===== config.mk =====
export PLATFORM = asap7
export DESIGN_NAME = mem_arbiter
export DESIGN_NICKNAME = d
export VERILOG_FILES = /design/src/rtl/mem_arbiter.sv
export SDC_FILE = /design/constraint.sdc
export NUM_CORES = 1
export LEC_CHECK = 0
export BUFFER_PORTS_ARGS = -buffer_cell BUFx3_ASAP7_75t_R
export CORE_MARGIN = 1
export CORE_UTILIZATION = 56
export CORNER = WC
export CTS_CLUSTER_DIAMETER = 15
export CTS_CLUSTER_SIZE = 25
export DETAILED_ROUTE_END_ITERATION = 16
export PLACE_DENSITY = 0.95
export SYNTH_ARGS = -nofsm -noshare
export SYNTH_HDL_FRONTEND = slang
export SYNTH_SLANG_ARGS = --single-unit
export TNS_END_PERCENT = 20

===== constraint.sdc =====
# times in ps, capacitances in fF
create_clock -name clk -period 1610 [get_ports clk]
set_input_delay 80.5 -clock clk [delete_from_list [all_inputs] [get_ports clk]]
set_output_delay 80.5 -clock clk [all_outputs]
set_load 2 [all_outputs]

===== src/rtl/mem_arbiter.sv =====
// Shares one single-port memory between instruction fetch and load/store traffic,
// with starvation control, misalignment detection and an access timeout.
module mem_arbiter #(
    parameter int unsigned STARVE_LIMIT = 4,
    parameter int unsigned TIMEOUT      = 16
) (
    input  logic        clk,
    input  logic        reset,
    input  logic        i_req,
    input  logic [31:0] i_addr,
    output logic [31:0] i_rdata,
    output logic        i_done,
    input  logic        d_req,
    input  logic        d_we,
    input  logic [31:0] d_addr,
    input  logic [31:0] d_wdata,
    output logic [31:0] d_rdata,
    output logic        d_done,
    output logic        err,
    output logic        busy,
    output logic        mem_req,
    output logic        mem_we,
    output logic [31:0] mem_addr,
    output logic [31:0] mem_wdata,
    input  logic [31:0] mem_rdata,
    input  logic        mem_ack
);

    localparam int unsigned SW = $clog2(STARVE_LIMIT + 1);
    localparam int unsigned TW = $clog2(TIMEOUT);

    typedef enum logic [1:0] {IDLE, ACCESS, DONE} state_t;

    state_t        state;
    logic [SW-1:0] starve_cnt;
    logic [TW-1:0] to_cnt;
    logic          owner_i;
    logic          lat_we;
    logic          grant_i;
    logic [31:0]   g_addr;
    logic [31:0]   cap_data;

    // Data normally wins a tie; fetch wins only once the starvation budget is spent.
    always_comb begin
        grant_i  = i_req && (!d_req || starve_cnt == SW'(STARVE_LIMIT));
        g_addr   = grant_i ? i_addr : d_addr;
        cap_data = mem_ack ? mem_rdata : '0;
    end

    always_ff @(posedge clk or posedge reset) begin
        if (reset) begin
            state      <= IDLE;
            starve_cnt <= '0;
            to_cnt     <= '0;
            owner_i    <= 1'b0;
            lat_we     <= 1'b0;
            i_rdata    <= '0;
            i_done     <= 1'b0;
            d_rdata    <= '0;
            d_done     <= 1'b0;
            err        <= 1'b0;
            busy       <= 1'b0;
            mem_req    <= 1'b0;
            mem_we     <= 1'b0;
            mem_addr   <= '0;
            mem_wdata  <= '0;
        end else begin
            case (state)
                IDLE: begin
                    if (!i_req)
                        starve_cnt <= '0;
                    if (i_req || d_req) begin
                        owner_i <= grant_i;
                        lat_we  <= !grant_i && d_we;
                        busy    <= 1'b1;
                        if (grant_i)
                            starve_cnt <= '0;
                        else if (i_req && starve_cnt != SW'(STARVE_LIMIT))
                            starve_cnt <= starve_cnt + SW'(1);
                        if (g_addr[1:0] != 2'b00) begin
                            state  <= DONE;
                            err    <= 1'b1;
                            i_done <= grant_i;
                            d_done <= !grant_i;
                        end else begin
                            state     <= ACCESS;
                            mem_req   <= 1'b1;
                            mem_addr  <= g_addr;
                            mem_we    <= !grant_i && d_we;
                            mem_wdata <= grant_i ? '0 : d_wdata;
                        end
                    end
                end
                ACCESS: begin
                    to_cnt <= to_cnt + TW'(1);
                    // An ack in the final allowed cycle still counts as success.
                    if (mem_ack || to_cnt == TW'(TIMEOUT - 1)) begin
                        state   <= DONE;
                        mem_req <= 1'b0;
                        mem_we  <= 1'b0;
                        err     <= !mem_ack;
                        if (owner_i) begin
                            i_done  <= 1'b1;
                            i_rdata <= cap_data;
                        end else begin
                            d_done <= 1'b1;
                            if (!lat_we)
                                d_rdata <= cap_data;
                        end
                    end
                end
                DONE: begin
                    state  <= IDLE;
                    i_done <= 1'b0;
                    d_done <= 1'b0;
                    err    <= 1'b0;
                    busy   <= 1'b0;
                    to_cnt <= '0;
                end
                default: state <= IDLE;
            endcase
        end
    end

endmodule


===== asap7_excerpts/config.mk =====
# From asap7/config.mk (excerpt)
# The design's config.mk overrides what is set with ?=.
export DONT_USE_CELLS          = *x1p*_ASAP7* *xp*_ASAP7*
export DONT_USE_CELLS          += SDF* ICG*
export IO_PLACER_H             ?= M4
export IO_PLACER_V             ?= M5
export PLACE_DENSITY ?= 0.60
export MIN_ROUTING_LAYER       ?= M2
export MIN_CLK_ROUTING_LAYER   ?= M4
export MAX_ROUTING_LAYER       ?= M7

===== asap7_excerpts/tech.lef =====
# From asap7/lef/asap7_tech_1x_201209.lef (excerpt)
LAYER M1
  TYPE ROUTING ;
  DIRECTION VERTICAL ;
  PITCH 0.036 ;
  WIDTH 0.018 ;
END M1
LAYER M2
  TYPE ROUTING ;
  DIRECTION HORIZONTAL ;
  WIDTH 0.018 ;
  PITCH 0.045 0.036 ;
END M2
LAYER M3
  TYPE ROUTING ;
  DIRECTION VERTICAL ;
  PITCH 0.036 ;
  WIDTH 0.018 ;
END M3
LAYER M4
  TYPE ROUTING ;
  DIRECTION HORIZONTAL ;
  PITCH 0.048 ;
  WIDTH 0.024 ;
END M4
LAYER M5
  TYPE ROUTING ;
  DIRECTION VERTICAL ;
  PITCH 0.048 ;
  WIDTH 0.024 ;
END M5
LAYER M6
  TYPE ROUTING ;
  DIRECTION HORIZONTAL ;
  PITCH 0.064 ;
  WIDTH 0.032 ;
END M6
LAYER M7
  TYPE ROUTING ;
  DIRECTION VERTICAL ;
  PITCH 0.064 ;
  WIDTH 0.032 ;
  TYPE ROUTING ;
  DIRECTION VERTICAL ;
END M7
# From asap7/lef/asap7sc7p5t_28_R_1x_220121a.lef (excerpt)
SITE asap7sc7p5t
  CLASS CORE ;
  SIZE 0.054 BY 0.270 ;
END asap7sc7p5t

===== asap7_excerpts/setRC.tcl =====
# From asap7/setRC.tcl (excerpt)
# kohm/um and fF/um, for estimates until the routed wires are extracted.
set_layer_rc -layer M2 -resistance 4.62311E-02 -capacitance 1.84542E-01
set_layer_rc -layer M3 -resistance 3.63251E-02 -capacitance 1.53955E-01
set_layer_rc -layer M4 -resistance 2.03083E-02 -capacitance 1.89434E-01
set_layer_rc -layer M5 -resistance 1.93005E-02 -capacitance 1.71593E-01
set_layer_rc -layer M6 -resistance 1.18619E-02 -capacitance 1.76146E-01
set_layer_rc -layer M7 -resistance 1.25311E-02 -capacitance 1.47030E-01
set_wire_rc -signal -resistance 3.23151E-02 -capacitance 1.73323E-01
set_wire_rc -clock -resistance 5.13971E-02 -capacitance 1.44549E-01

===== asap7_excerpts/cells.lib =====
/* An excerpt, not the whole library; the values are those that the flow read. It holds, for a
   selection of cell families, the type with the most total area after synthesis (run 1). Some cells
   of the worst setup path after layout (run 1) are included. Some of that path's arcs have their
   delay table, with only the index points near the path's slews and loads. Of an arc's conditions,
   only those that set its delay on the path are kept. Further tables are examples, with their first
   few index points only. Units and nominal conditions, the same in each file, are given once. Other
   cells, attributes and tables are omitted. */
/* asap7/lib/NLDM/asap7sc7p5t_AO_RVT_SS_nldm_211120.lib.gz */
library (asap7sc7p5t_AO_RVT_SS_nldm_211120) {
  delay_model : table_lookup;
  capacitive_load_unit (1,ff);
  leakage_power_unit : "1pW";
  time_unit : "1ps";
  voltage_unit : "1V";
  nom_temperature : 100;
  nom_voltage : 0.63;
  operating_conditions (PVT_0P63V_100C) {
    process : 1;
    temperature : 100;
    voltage : 0.63;
  }
  cell (AO21x1_ASAP7_75t_R) {
    area : 0.08748;
    leakage_power () {
      value : 1595.57;
    }
    pin (Y) {
      direction : output;
      function : "(A1 * A2) + (B)";
    }
    pin (A1) {
      direction : input;
      capacitance : 0.514506;
      rise_capacitance : 0.514506;
      fall_capacitance : 0.50706;
    }
    pin (A2) {
      direction : input;
      capacitance : 0.528252;
      rise_capacitance : 0.528014;
      fall_capacitance : 0.528252;
    }
    pin (B) {
      direction : input;
      capacitance : 0.529141;
      rise_capacitance : 0.525341;
      fall_capacitance : 0.529141;
    }
  }
}
/* asap7/lib/NLDM/asap7sc7p5t_INVBUF_RVT_SS_nldm_220122.lib.gz */
library (asap7sc7p5t_INVBUF_RVT_SS_nldm_211120) {
  lu_table_template (delay_template_7x7_x1) {
    variable_1 : input_net_transition;
    variable_2 : total_output_net_capacitance;
  }
  cell (BUFx2_ASAP7_75t_R) {
    area : 0.0729;
    leakage_power () {
      value : 1885.9;
    }
    pin (Y) {
      direction : output;
      function : "A";
    }
    pin (A) {
      direction : input;
      capacitance : 0.5065;
      rise_capacitance : 0.5065;
      fall_capacitance : 0.506375;
    }
  }
  cell (BUFx3_ASAP7_75t_R) {
    area : 0.08748;
    pin (Y) {
      direction : output;
      function : "A";
      timing () {
        related_pin : "A";
        timing_sense : positive_unate;
        timing_type : combinational;
        cell_rise (delay_template_7x7_x1) {
          index_1 ("40, 80, 160");
          index_2 ("23.04, 46.08");
          values ( \
            "81.7746, 131.14", \
            "91.8163, 141.166", \
            "105.991, 155.123" \
          );
        }
      }
    }
    pin (A) {
      direction : input;
      capacitance : 0.587707;
      rise_capacitance : 0.587656;
      fall_capacitance : 0.587707;
    }
  }
  cell (INVx1_ASAP7_75t_R) {
    area : 0.04374;
    leakage_power () {
      value : 707.158;
    }
    pin (Y) {
      direction : output;
      function : "!A";
      timing () {
        related_pin : "A";
        timing_sense : negative_unate;
        timing_type : combinational;
        cell_rise (delay_template_7x7_x1) {
          index_1 ("40, 80");
          index_2 ("0.72, 1.44, 2.88, 5.76");
          values ( \
            "20.1677, 26.8262, 36.9058, 55.3468", \
            "26.7299, 36.0015, 49.924, 70.5385" \
          );
        }
      }
    }
    pin (A) {
      direction : input;
      capacitance : 0.578766;
      rise_capacitance : 0.578766;
      fall_capacitance : 0.578112;
    }
  }
}
/* asap7/lib/NLDM/asap7sc7p5t_OA_RVT_SS_nldm_211120.lib.gz */
library (asap7sc7p5t_OA_RVT_SS_nldm_211120) {
  lu_table_template (delay_template_7x7_x1) {
    variable_1 : input_net_transition;
    variable_2 : total_output_net_capacitance;
  }
  cell (OA21x2_ASAP7_75t_R) {
    area : 0.10206;
    pin (Y) {
      direction : output;
      function : "(A1 * B) + (A2 * B)";
      timing () {
        related_pin : "A1";
        timing_sense : positive_unate;
        timing_type : combinational;
        cell_rise (delay_template_7x7_x1) {
          index_1 ("160, 320");
          index_2 ("1.44, 2.88");
          values ( \
            "66.5878, 72.7347", \
            "86.1749, 92.9303" \
          );
        }
      }
    }
    pin (A1) {
      direction : input;
      capacitance : 0.513005;
      rise_capacitance : 0.508331;
      fall_capacitance : 0.513005;
    }
    pin (A2) {
      direction : input;
      capacitance : 0.542924;
      rise_capacitance : 0.542924;
      fall_capacitance : 0.542145;
    }
    pin (B) {
      direction : input;
      capacitance : 0.531608;
      rise_capacitance : 0.531608;
      fall_capacitance : 0.525547;
    }
  }
  cell (OA31x2_ASAP7_75t_R) {
    area : 0.2187;
    pin (Y) {
      direction : output;
      function : "(A1 * B1) + (A2 * B1) + (A3 * B1)";
      timing () {
        related_pin : "A2";
        timing_sense : positive_unate;
        timing_type : combinational;
        cell_rise (delay_template_7x7_x1) {
          index_1 ("20, 40, 80");
          index_2 ("1.44, 2.88");
          values ( \
            "41.8311, 48.0502", \
            "48.7546, 54.9563", \
            "60.5088, 66.8286" \
          );
        }
      }
    }
    pin (A1) {
      direction : input;
      capacitance : 0.82115;
      rise_capacitance : 0.811199;
      fall_capacitance : 0.82115;
    }
    pin (A2) {
      direction : input;
      capacitance : 0.825409;
      rise_capacitance : 0.817764;
      fall_capacitance : 0.825409;
    }
    pin (A3) {
      direction : input;
      capacitance : 1.00409;
      rise_capacitance : 1.00409;
      fall_capacitance : 1.00095;
    }
    pin (B1) {
      direction : input;
      capacitance : 0.466158;
      rise_capacitance : 0.466158;
      fall_capacitance : 0.460457;
    }
  }
  cell (OAI22x1_ASAP7_75t_R) {
    area : 0.1458;
    pin (Y) {
      direction : output;
      function : "(!A1 * !A2) + (!B1 * !B2)";
      timing () {
        related_pin : "A1";
        timing_sense : negative_unate;
        timing_type : combinational;
        when : "(!A2 * B1 * !B2)";
        cell_fall (delay_template_7x7_x1) {
          index_1 ("20, 40");
          index_2 ("0.72, 1.44, 2.88");
          values ( \
            "17.6483, 20.9074, 27.1415", \
            "23.3497, 27.2941, 34.1956" \
          );
        }
      }
    }
    pin (A1) {
      direction : input;
      capacitance : 0.986373;
      rise_capacitance : 0.978498;
      fall_capacitance : 0.986373;
    }
    pin (A2) {
      direction : input;
      capacitance : 1.12479;
      rise_capacitance : 1.12479;
      fall_capacitance : 1.12278;
    }
    pin (B1) {
      direction : input;
      capacitance : 0.900174;
      rise_capacitance : 0.900174;
      fall_capacitance : 0.897666;
    }
    pin (B2) {
      direction : input;
      capacitance : 1.03847;
      rise_capacitance : 1.03847;
      fall_capacitance : 1.02743;
    }
  }
}
/* asap7/lib/NLDM/asap7sc7p5t_SEQ_RVT_SS_nldm_220123.lib */
library (asap7sc7p5t_SEQ_RVT_SS_nldm_220123) {
  lu_table_template (delay_template_7x7) {
    variable_1 : input_net_transition;
    variable_2 : total_output_net_capacitance;
  }
  power_lut_template (passive_power_template_7x1) {
    variable_1 : input_transition_time;
  }
  cell (DFFASRHQNx1_ASAP7_75t_R) {
    area : 0.37908;
    leakage_power () {
      value : 4004.39;
    }
    pin (QN) {
      direction : output;
      function : "IQN";
      timing () {
        related_pin : "CLK";
        timing_sense : non_unate;
        timing_type : rising_edge;
        cell_fall (delay_template_7x7) {
          index_1 ("10, 20, 40, 80");
          index_2 ("2.88, 5.76");
          values ( \
            "105.75, 126.286", \
            "109.433, 129.978", \
            "116.347, 136.878", \
            "127.4, 147.952" \
          );
        }
      }
    }
    pin (CLK) {
      direction : input;
      capacitance : 0.433982;
      rise_capacitance : 0.433982;
      fall_capacitance : 0.433396;
      internal_power () {
        when : "(!D * !RESETN * !SETN * !QN)";
        rise_power (passive_power_template_7x1) {
          index_1 ("5, 10, 20");
          values ( \
            "0.212268, 0.210696, 0.208206" \
          );
        }
      }
    }
    pin (D) {
      direction : input;
      capacitance : 0.527811;
      rise_capacitance : 0.527811;
      fall_capacitance : 0.521693;
    }
    pin (RESETN) {
      direction : input;
      capacitance : 0.704025;
      rise_capacitance : 0.704025;
      fall_capacitance : 0.701066;
    }
    pin (SETN) {
      direction : input;
      capacitance : 1.02641;
      rise_capacitance : 1.02641;
      fall_capacitance : 1.0259;
    }
    ff (IQN,IQNN) {
      clear : "!SETN";
      clocked_on : "CLK";
      next_state : "!D";
      preset : "!RESETN";
    }
  }
}
/* asap7/lib/NLDM/asap7sc7p5t_SIMPLE_RVT_SS_nldm_211120.lib.gz */
library (asap7sc7p5t_SIMPLE_RVT_SS_nldm_211120) {
  lu_table_template (delay_template_7x7_x1) {
    variable_1 : input_net_transition;
    variable_2 : total_output_net_capacitance;
  }
  cell (AND4x1_ASAP7_75t_R) {
    area : 0.10206;
    leakage_power () {
      value : 1383.4;
    }
    pin (Y) {
      direction : output;
      function : "(A * B * C * D)";
    }
    pin (A) {
      direction : input;
      capacitance : 0.553061;
      rise_capacitance : 0.552403;
      fall_capacitance : 0.553061;
    }
    pin (B) {
      direction : input;
      capacitance : 0.510941;
      rise_capacitance : 0.510941;
      fall_capacitance : 0.502132;
    }
    pin (C) {
      direction : input;
      capacitance : 0.507309;
      rise_capacitance : 0.507309;
      fall_capacitance : 0.496968;
    }
    pin (D) {
      direction : input;
      capacitance : 0.526481;
      rise_capacitance : 0.526481;
      fall_capacitance : 0.514802;
    }
  }
  cell (NAND2x1_ASAP7_75t_R) {
    area : 0.08748;
    pin (Y) {
      direction : output;
      function : "(!A) + (!B)";
      timing () {
        related_pin : "A";
        timing_sense : negative_unate;
        timing_type : combinational;
        cell_rise (delay_template_7x7_x1) {
          index_1 ("80, 160, 320");
          index_2 ("0.72, 1.44");
          values ( \
            "36.5192, 44.0199", \
            "49.6106, 59.9014", \
            "67.8863, 81.7722" \
          );
        }
      }
    }
    pin (A) {
      direction : input;
      capacitance : 0.924899;
      rise_capacitance : 0.924899;
      fall_capacitance : 0.89242;
    }
    pin (B) {
      direction : input;
      capacitance : 0.924444;
      rise_capacitance : 0.924352;
      fall_capacitance : 0.924444;
    }
  }
}

======== Use of the excerpt's cells after synthesis (run 1) ========
instances and area
  cell              number  area (µm²)
  DFFASRHQNx1       145     54.967
  AO21x1            110     9.623
  INVx1             148     6.474
  BUFx2             80      5.832
  AND4x1            33      3.368
  OA21x2            32      3.266
  BUFx3             7       0.612
  NAND2x1           6       0.525
  OAI22x1           2       0.292
  OA31x2            1       0.219
  other types (22)  177     18.094
  all cells         741     103.270

======== Worst setup path after layout (run 1), arc by arc ========
Loads are pin plus wire capacitance. Wire resistance can move a delay away from a plain table lookup.
launch
  path kind ............................... flip-flop to flip-flop
  clock arrival at the launching flip-flop .. 123.9 ps
arc by arc
  cell         timing arc  transitions  wire delay to the input (ps)  slew at the input (ps)  fanout  load capacitance (fF)  cell delay (ps)  arrival at the output (ps)
  DFFASRHQNx1  CLK->QN     rise->fall   0.0                           22.9                    5       3.95                   117.9            241.8
  INVx1        A->Y        fall->rise   0.2                           72.4                    4       2.60                   44.8             286.8
  OA31x2       A2->Y       rise->rise   0.3                           55.2                    3       2.72                   58.6             345.7
  OAI22x1      A1->Y       rise->fall   0.3                           30.8                    1       0.67                   20.4             366.4
  BUFx3        A->Y        fall->fall   0.0                           21.7                    66      45.39                  100.4            466.9
  NAND2x1      A->Y        fall->rise   4.0                           172.4                   1       0.61                   49.4             520.3
  BUFx3        A->Y        rise->rise   0.0                           53.0                    64      43.72                  116.2            636.5
  OA21x2       A1->Y       rise->rise   29.7                          249.0                   1       1.00                   75.5             741.7
end of the path
  data arrival time ....................... 741.8 ps
  data required time ...................... 1,699.0 ps
  path slack .............................. 957.1 ps

==> results of run 1 <==
==> layout by cell type, fill, tap and decap left out <==
cell         count
OR3x1            7
BUFx4            1
OR2x2            5
OAI22x1          2
AOI22x1          1
AOI21x1          4
BUFx2           67
AND2x4           1
AND4x1          33
OA31x2           1
NAND2x1          6
OR4x1            3
BUFx8            2
OAI21x1          6
INVx4            4
OA211x2          3
OR5x1            1
TIEHIx1        145
INVx1          147
OA21x2          32
DFFASRHQNx1    145
BUFx5            1
XOR2x2           1
XNOR2x2          1
BUFx3          270
INVx3            4
AOI221x1         1
AO32x1          38
AND3x1          34
MAJx2            1
BUFx10          20
AO21x1         110
NOR2x1           6
OA221x2          1
AND2x2          38
AO221x1          1
AO21x2          20
==> per-stage QoR <==
stage,std cells,worst slack (ps)
final,1261,957
after global placement,1170,994
after detailed placement,1170,989
after floorplan,885,837
after global routing,1261,949
after CTS,1242,981
==> registers in the layout, indices dropped and copies added, names as in the netlist <==
name	count
d_done	1
err	1
mem_req	1
mem_wdata	32
d_rdata	32
i_rdata	32
starve_cnt	3
mem_we	1
mem_addr	32
lat_we	1
to_cnt	4
busy	1
state	2
owner_i	1
i_done	1
==> per-layer routing <==
| layer | up-vias | track usage (%) | share of wire (%) |
|---|---|---|---|
| M7 | - | 0 | 0 |
| M6 | 0 | 0 | 0 |
| M5 | 4 | 4.41 | 4.8 |
| M4 | 135 | 7.24 | 18 |
| M3 | 892 | 23.8 | 47 |
| M2 | 4586 | 27.3 | 30 |
| M1 | 3096 | - | - |
==> layout make-up <==
type / instances / area [sq um]
tie cells: 145 / 6.34
fillers: 813 / 39.3
flip-flops and latches: 145 / 55.0
clock inverters: 7 / 0.554
repair buffers: 338 / 28.6
well taps: 98 / 2.86
inverters: 148 / 6.52
multi-input cells: 357 / 34.9
clock buffers: 23 / 4.53
==> how the worst min path moves through the flow <==
stage	slack, ps	end	cells after the start	start
2_1_floorplan	83	d_done	1	d_done
3_3_place_gp	88	d_done	1	d_done
3_5_place_dp	87	d_done	1	d_done
4_1_cts	0.09	mem_wdata[31]	3	d_wdata[31]
5_1_grt	0.03	mem_wdata[15]	3	d_wdata[15]
6_report	4	i_rdata[30]	2	reset
==> power by group <==
| group | total (uW) | internal, uW | leakage (uW) | switching, uW |
|---|---|---|---|---|
| Clock | 78.5 | 47.1 | 0.102 | 31.4 |
| Combinational | 182 | 93.2 | 1.07 | 88.2 |
| Sequential | 144 | 130 | 0.321 | 13.7 |
| Total | 405 | 271 | 1.49 | 133 |
==> critical path, delay by kind of cell, from the launching register on <==
family          cells  cell delay (ps)
buf+inv             3              261
compound gates      3              155
flops               1              118
simple gates        1               49
==> synth_stat cells <==
library cell	count	area share (%)
AND2x2	38	3.2
AND2x4	1	0.14
AND3x1	34	2.9
AND4x1	33	3.3
AO21x1	110	9.3
AO21x2	20	2.0
AO221x1	1	0.14
AO32x1	38	4.3
AOI21x1	4	0.45
AOI221x1	1	0.20
AOI22x1	1	0.14
BUFx2	80	5.6
BUFx3	7	0.59
BUFx6f	3	0.42
DFFASRHQNx1	145	53
INVx1	148	6.3
MAJx2	1	0.13
NAND2x1	6	0.51
NOR2x1	6	0.51
OA211x2	3	0.34
OA21x2	32	3.2
OA221x2	1	0.23
OA31x2	1	0.21
OAI21x1	6	0.68
OAI22x1	2	0.28
OR2x2	5	0.42
OR3x1	7	0.59
OR4x1	3	0.30
OR5x1	1	0.11
TIEHIx1	1	0.042
XNOR2x2	1	0.16
XOR2x2	1	0.16
==> logic make-up after synthesis <==
kind of cell / after synthesis
and+or+nand+nor: 134
xor gates and xnor gates: 2
adders and majority gates: 1
other: 1
AOI/OAI and AO/OA: 220
DFF: 145
buffers and inverters: 238
==> impl_results.md, run 1 <==
- Outcome: finished, final reports clean
- Routed Antenna Nets: 0
- Cell area after layout: 139 sq um
- Slowest-stage cell, CP: DFFASRHQNx1
- DR WL M3: 1230 um
- MaxCap Viol Count: 0
- PD cells: 2910 nW/um^2
- HPWL after DPL: 1750 um
- Final core utilization: 78.0%
- Worst setup path startpoint: starve_cnt[0]
- I/O Buffers: 267
- Global-route wire length before repair: 4000 um
- Adder-cell share of the synthesized area: 0.127%
- DR vias: 8713
- Layout cell share with drive strength beyond 1: 40.7%
- Reg-to-reg setup timing slack: 957 ps
- Vias in the first global route: 7959
- Compound-Gate Fraction of Synth Area: 21.4%
- Wire length per cell: 2.07 um
- Fin Hold WS: 3.67 ps
- Setup tns final: 0 ps
- Crit Path Class: reg2reg
- Max IR drop VDD: 0.896 mV
- Simple logic cell fraction of the synthesized area: 11.9%
- TritonCTS clock tree: done
- Hold Crit Class: in2async
- Register bit total from synthesis: 145
- Critical path cell sequence: INVx1 > OA31x2 > OAI22x1 > BUFx3 > NAND2x1 > BUFx3 > OA21x2
- Wl on M2: 774 um
- Drc violations: 0
- Tcrit/Tclk final: 40.6%
- CTS Buf Count: 17
- Ant. Diodes: 0
- Worst R2R End: mem_addr[13]
- H-tree depth: 4
- Final Hold Vio Count: 0
- Largest family of logic cells by synthesized area: compound AO/OA/AOI/OAI gates
- Area after DPL: 130 sq um
- Initial Util: 57.8%
- RSZ-0062 raised after global routing: false
- Initial DRC Count: 323
- Worst-path clk slew: 23 ps
- Post-Syn Instances: 741
- Total Power: 405 uW
- Setup Fix Bufs, Post-CTS: 0
- XOR/XNOR Fraction of Synth Area: 0.311%
- Grt ovf: 0
- Post-Route WL: 2610 um
- IO Pins: 268
- Setup violations, final: 0
- R2R cell count: 7
- DR pass1 iterations: 4
- Core Rows: 49
- Seq/Total Area, Yosys: 53.2%
- Final min period: 653 ps
- Root buffer cell: BUFx4
- Fmax: 1530 MHz
- Skew final: 9.36 ps
- Mapped Area: 103 sq um
- Arrival @ worst endpoint: 742 ps
- Die Ht: 15.6 um
- Synth cell types: 32
- Max-slew headroom: 19.4%
- Worst-Margin Slew: 258 ps
- R2R Path Start: starve_cnt[0]
- Crit start category: flip-flop
- Nets: 1286
- Static Leakage: 1.49 uW
- Syn. warnings: 1
- Largest net degree at the start of global routing: 83
- Area growth, synth to finish: 34.9%
- Crit end category: flip-flop
- Hold-fix buffers, CTS: 42
- M4 WL: 478 um
- Crit Path Max Fanout: 66
- Clk Latency, worst-skew pair: 125 ps
- Sink Count: 145
- Slew Limit Fails: 0
- CTS resizes: 0
- Syn avg cell area: 0.139 sq um
- Vias per cell: 6.91
- Setup crit end: mem_addr[13]
- Worst Path Required: 1699 ps
- Die width: 15.6 um
- Core area: 179 sq um
- Clock buffer depth: 2
- Most frequent CP cell: BUFx3
- Largest stage delay on the critical path: 118 ps
- Die area: 243 sq um
- Tot GR Track Use: 12.6%
- GPL Wtd Cong: 0.582
Note: power is estimated with default switching activity, not from simulation.
==> run 2: changes to the inputs <==
- CORE_UTILIZATION: 56 -> 52
- PLACE_DENSITY: 0.95 -> 0.92
- clock period: 1610 -> 650 ps (I/O delays scaled with it)
==> run 2 against run 1 <==
Against the previous run:
- core utilization grew 2.1 points
- setup slack lost 860 ps
- power grew to 2.6 times the previous value
- cell area grew 11%
- clock power grew 140%
- hold slack gained 3.3 ps
- clock skew shrank 1.4 ps
- clock-buffer cell count shrank 4
- via count grew 17%
- global-route usage grew 2.2 points
- die area grew 6.7%
==> impl_results.md, run 2 (synthesized netlist as in run 1, its figures left out) <==
- Outcome: finished, final reports clean (unchanged)
- Crit start category: flip-flop (unchanged)
- Initial Util: 53.4% (was 57.8%)
- Worst setup path startpoint: starve_cnt[0] (unchanged)
- Core area: 193 sq um (was 179 sq um)
- H-tree depth: 4 (unchanged)
- RSZ-0062 raised after global routing: false (unchanged)
- PD cells: 6780 nW/um^2 (was 2910 nW/um^2)
- Drc violations: 0 (unchanged)
- Root buffer cell: BUFx4 (unchanged)
- Final Hold Vio Count: 0 (unchanged)
- Tcrit/Tclk final: 84.6% (was 40.6%)
- Core Rows: 51 (was 49)
- Reg-to-reg setup timing slack: 100 ps (was 957 ps)
- Total Power: 1050 uW (was 405 uW)
- Largest stage delay on the critical path: 119 ps (was 118 ps)
- CTS resizes: 0 (unchanged)
- Critical path cell sequence: INVx1 > OA31x2 > OR2x2 > BUFx3 > AO21x1 > BUFx2 > OA21x2 (was INVx1 > OA31x2 > OAI22x1 > BUFx3 > NAND2x1 > BUFx3 > OA21x2)
- GPL Wtd Cong: 0.577 (was 0.582)
- Clock buffer depth: 2 (unchanged)
- Vias in the first global route: 9305 (was 7959)
- Initial DRC Count: 284 (was 323)
- Crit Path Class: reg2reg (unchanged)
- Commonest cells after routing, fill and taps aside: BUFx3, BUFx2, INVx1 (was BUFx3, INVx1, DFFASRHQNx1, TIEHIx1, AO21x1)
- Setup tns final: 0 ps (unchanged)
- Crit-path leading delay family: buffers and inverters (unchanged)
- Max IR drop VDD: 2.44 mV (was 0.896 mV)
- Hold Crit Class: in2reg (was in2async)
- Crit Path Max Fanout: 34 (was 66)
- Worst Path Required: 743 ps (was 1699 ps)
- Global-route wire length before repair: 4940 um (was 4000 um)
- Grt ovf: 0 (unchanged)
- IO Pins: 268 (unchanged)
- Min-delay src: d_wdata[28]
- R2R Path Start: starve_cnt[0] (unchanged)
- Area growth, synth to finish: 49.9% (was 34.9%)
- Worst-path clk slew: 25 ps (was 23 ps)
- Tot GR Track Use: 14.8% (was 12.6%)
- Slew Limit Fails: 0 (unchanged)
- Vias per cell: 6.94 (was 6.91)
- Post-Route WL: 3370 um (was 2610 um)
- Die width: 16.1 um (was 15.6 um)
- Routed Antenna Nets: 0 (unchanged)
- CTS Buf Count: 17 (unchanged)
- Worst-Margin Slew: 269 ps (was 258 ps)
- Arrival @ worst endpoint: 643 ps (was 742 ps)
- Slowest-stage cell, CP: DFFASRHQNx1 (unchanged)
- Skew final: 7.93 ps (was 9.36 ps)
- HPWL after DPL: 1810 um (was 1750 um)
- Die Ht: 16.1 um (was 15.6 um)
- TritonCTS clock tree: done (unchanged)
- Die area: 259 sq um (was 243 sq um)
- Fmax: 1820 MHz (was 1530 MHz)
- Most common cell after layout, fill and taps aside: BUFx3 (unchanged)
- I/O Buffers: 267 (unchanged)
- Crit end category: flip-flop (unchanged)
- MaxCap Viol Count: 0 (unchanged)
- DR pass1 iterations: 4 (unchanged)
- Final min period: 550 ps (was 653 ps)
- Ant. Diodes: 0 (unchanged)
- Largest net degree at the start of global routing: 100 (was 83)
- DR vias: 10200 (was 8713)
- Nets: 1492 (was 1286)
- Setup violations, final: 0 (unchanged)
- Setup Fix Bufs, Post-CTS: 0 (unchanged)
- Wire length per cell: 2.29 um (was 2.07 um)
- Max-slew headroom: 16.0% (was 19.4%)
- Layout cell share with drive strength beyond 1: 49.7% (was 40.7%)
- Crit path buf inv count: 3 (unchanged)
- Sink Count: 145 (unchanged)
- Static Leakage: 1.70 uW (was 1.49 uW)
- Clk Latency, worst-skew pair: 123 ps (was 125 ps)
-- run 2: changes by cell type in the layout (fill, tap and decap cells not counted) --
cell | before | now
CKINVDCx6p67 | 0 | 1
BUFx3 | 270 | 271
INVx5 | 0 | 1
INVx6 | 0 | 4
BUFx5 | 1 | 4
BUFx2 | 67 | 270
BUFx8 | 2 | 1
INVx3 | 4 | 3
BUFx10 | 20 | 16
CKINVDCx5p33 | 0 | 1
-- run 2: per-layer routing --
layer	track usage [%]	vias up	wire, um
M1	-	3510	-
M2	31.4	5211	927
M3	30.1	1339	1660
M4	7.45	153	647
M5	3.75	2	135
M6	0	2	0
M7	0	-	2
-- run 2: cell type report --
class / instances / area (sq um)
clock inverters: 13 / 1.69
repair buffers: 544 / 43.8
fillers: 691 / 38.5
multi-input cells: 357 / 34.9
well taps: 102 / 2.97
inverters: 148 / 6.55
flip-flops and latches: 145 / 55.0
clock buffers: 19 / 3.62
tie cells: 145 / 6.34
-- run 2: report_power, final --
group	internal, uW	leakage, uW	switching, uW	total [uW]
sequential	323	0.321	35.7	359
clock	99.3	0.0950	90.8	190
combinational	257	1.29	243	501
-- run 2: worst paths after layout --
check / to / cells after the start
worst max-delay path: mem_addr[2] / 7
worst min-delay path: mem_wdata[28] / 5
worst max register to register: mem_addr[2] / 7
worst min register to register: d_done / 1
max in group asynchronous: d_rdata[16] / 5
min in group asynchronous: mem_wdata[2] / 4
-- run 2: worst min-delay path, stage by stage --
cell    delay [ps]
BUFx2           24
BUFx3           25
BUFx2           26
AND4x1          21
AO21x1          26
-- run 2: what timing repair did --
action                                  in CTS  in global routing
hold endpoints to repair                   233                  8
endpoints found under the setup margin       0                  0
hold buffers                               245                 18
-- run 2: stage by stage --
step	hold slack [ps]	instance area (sq um)	instances	util, %	worst slack, ps
finish	7.01	155	1473	80.1	99.9
detailed placement	73.4	130	1178	67.4	122
global placement	72.2	130	1178	67.4	134
global route	1.33	155	1473	80.1	90.0
floorplan	59.0	110	885	-	207
CTS	-28.6	154	1455	79.4	118
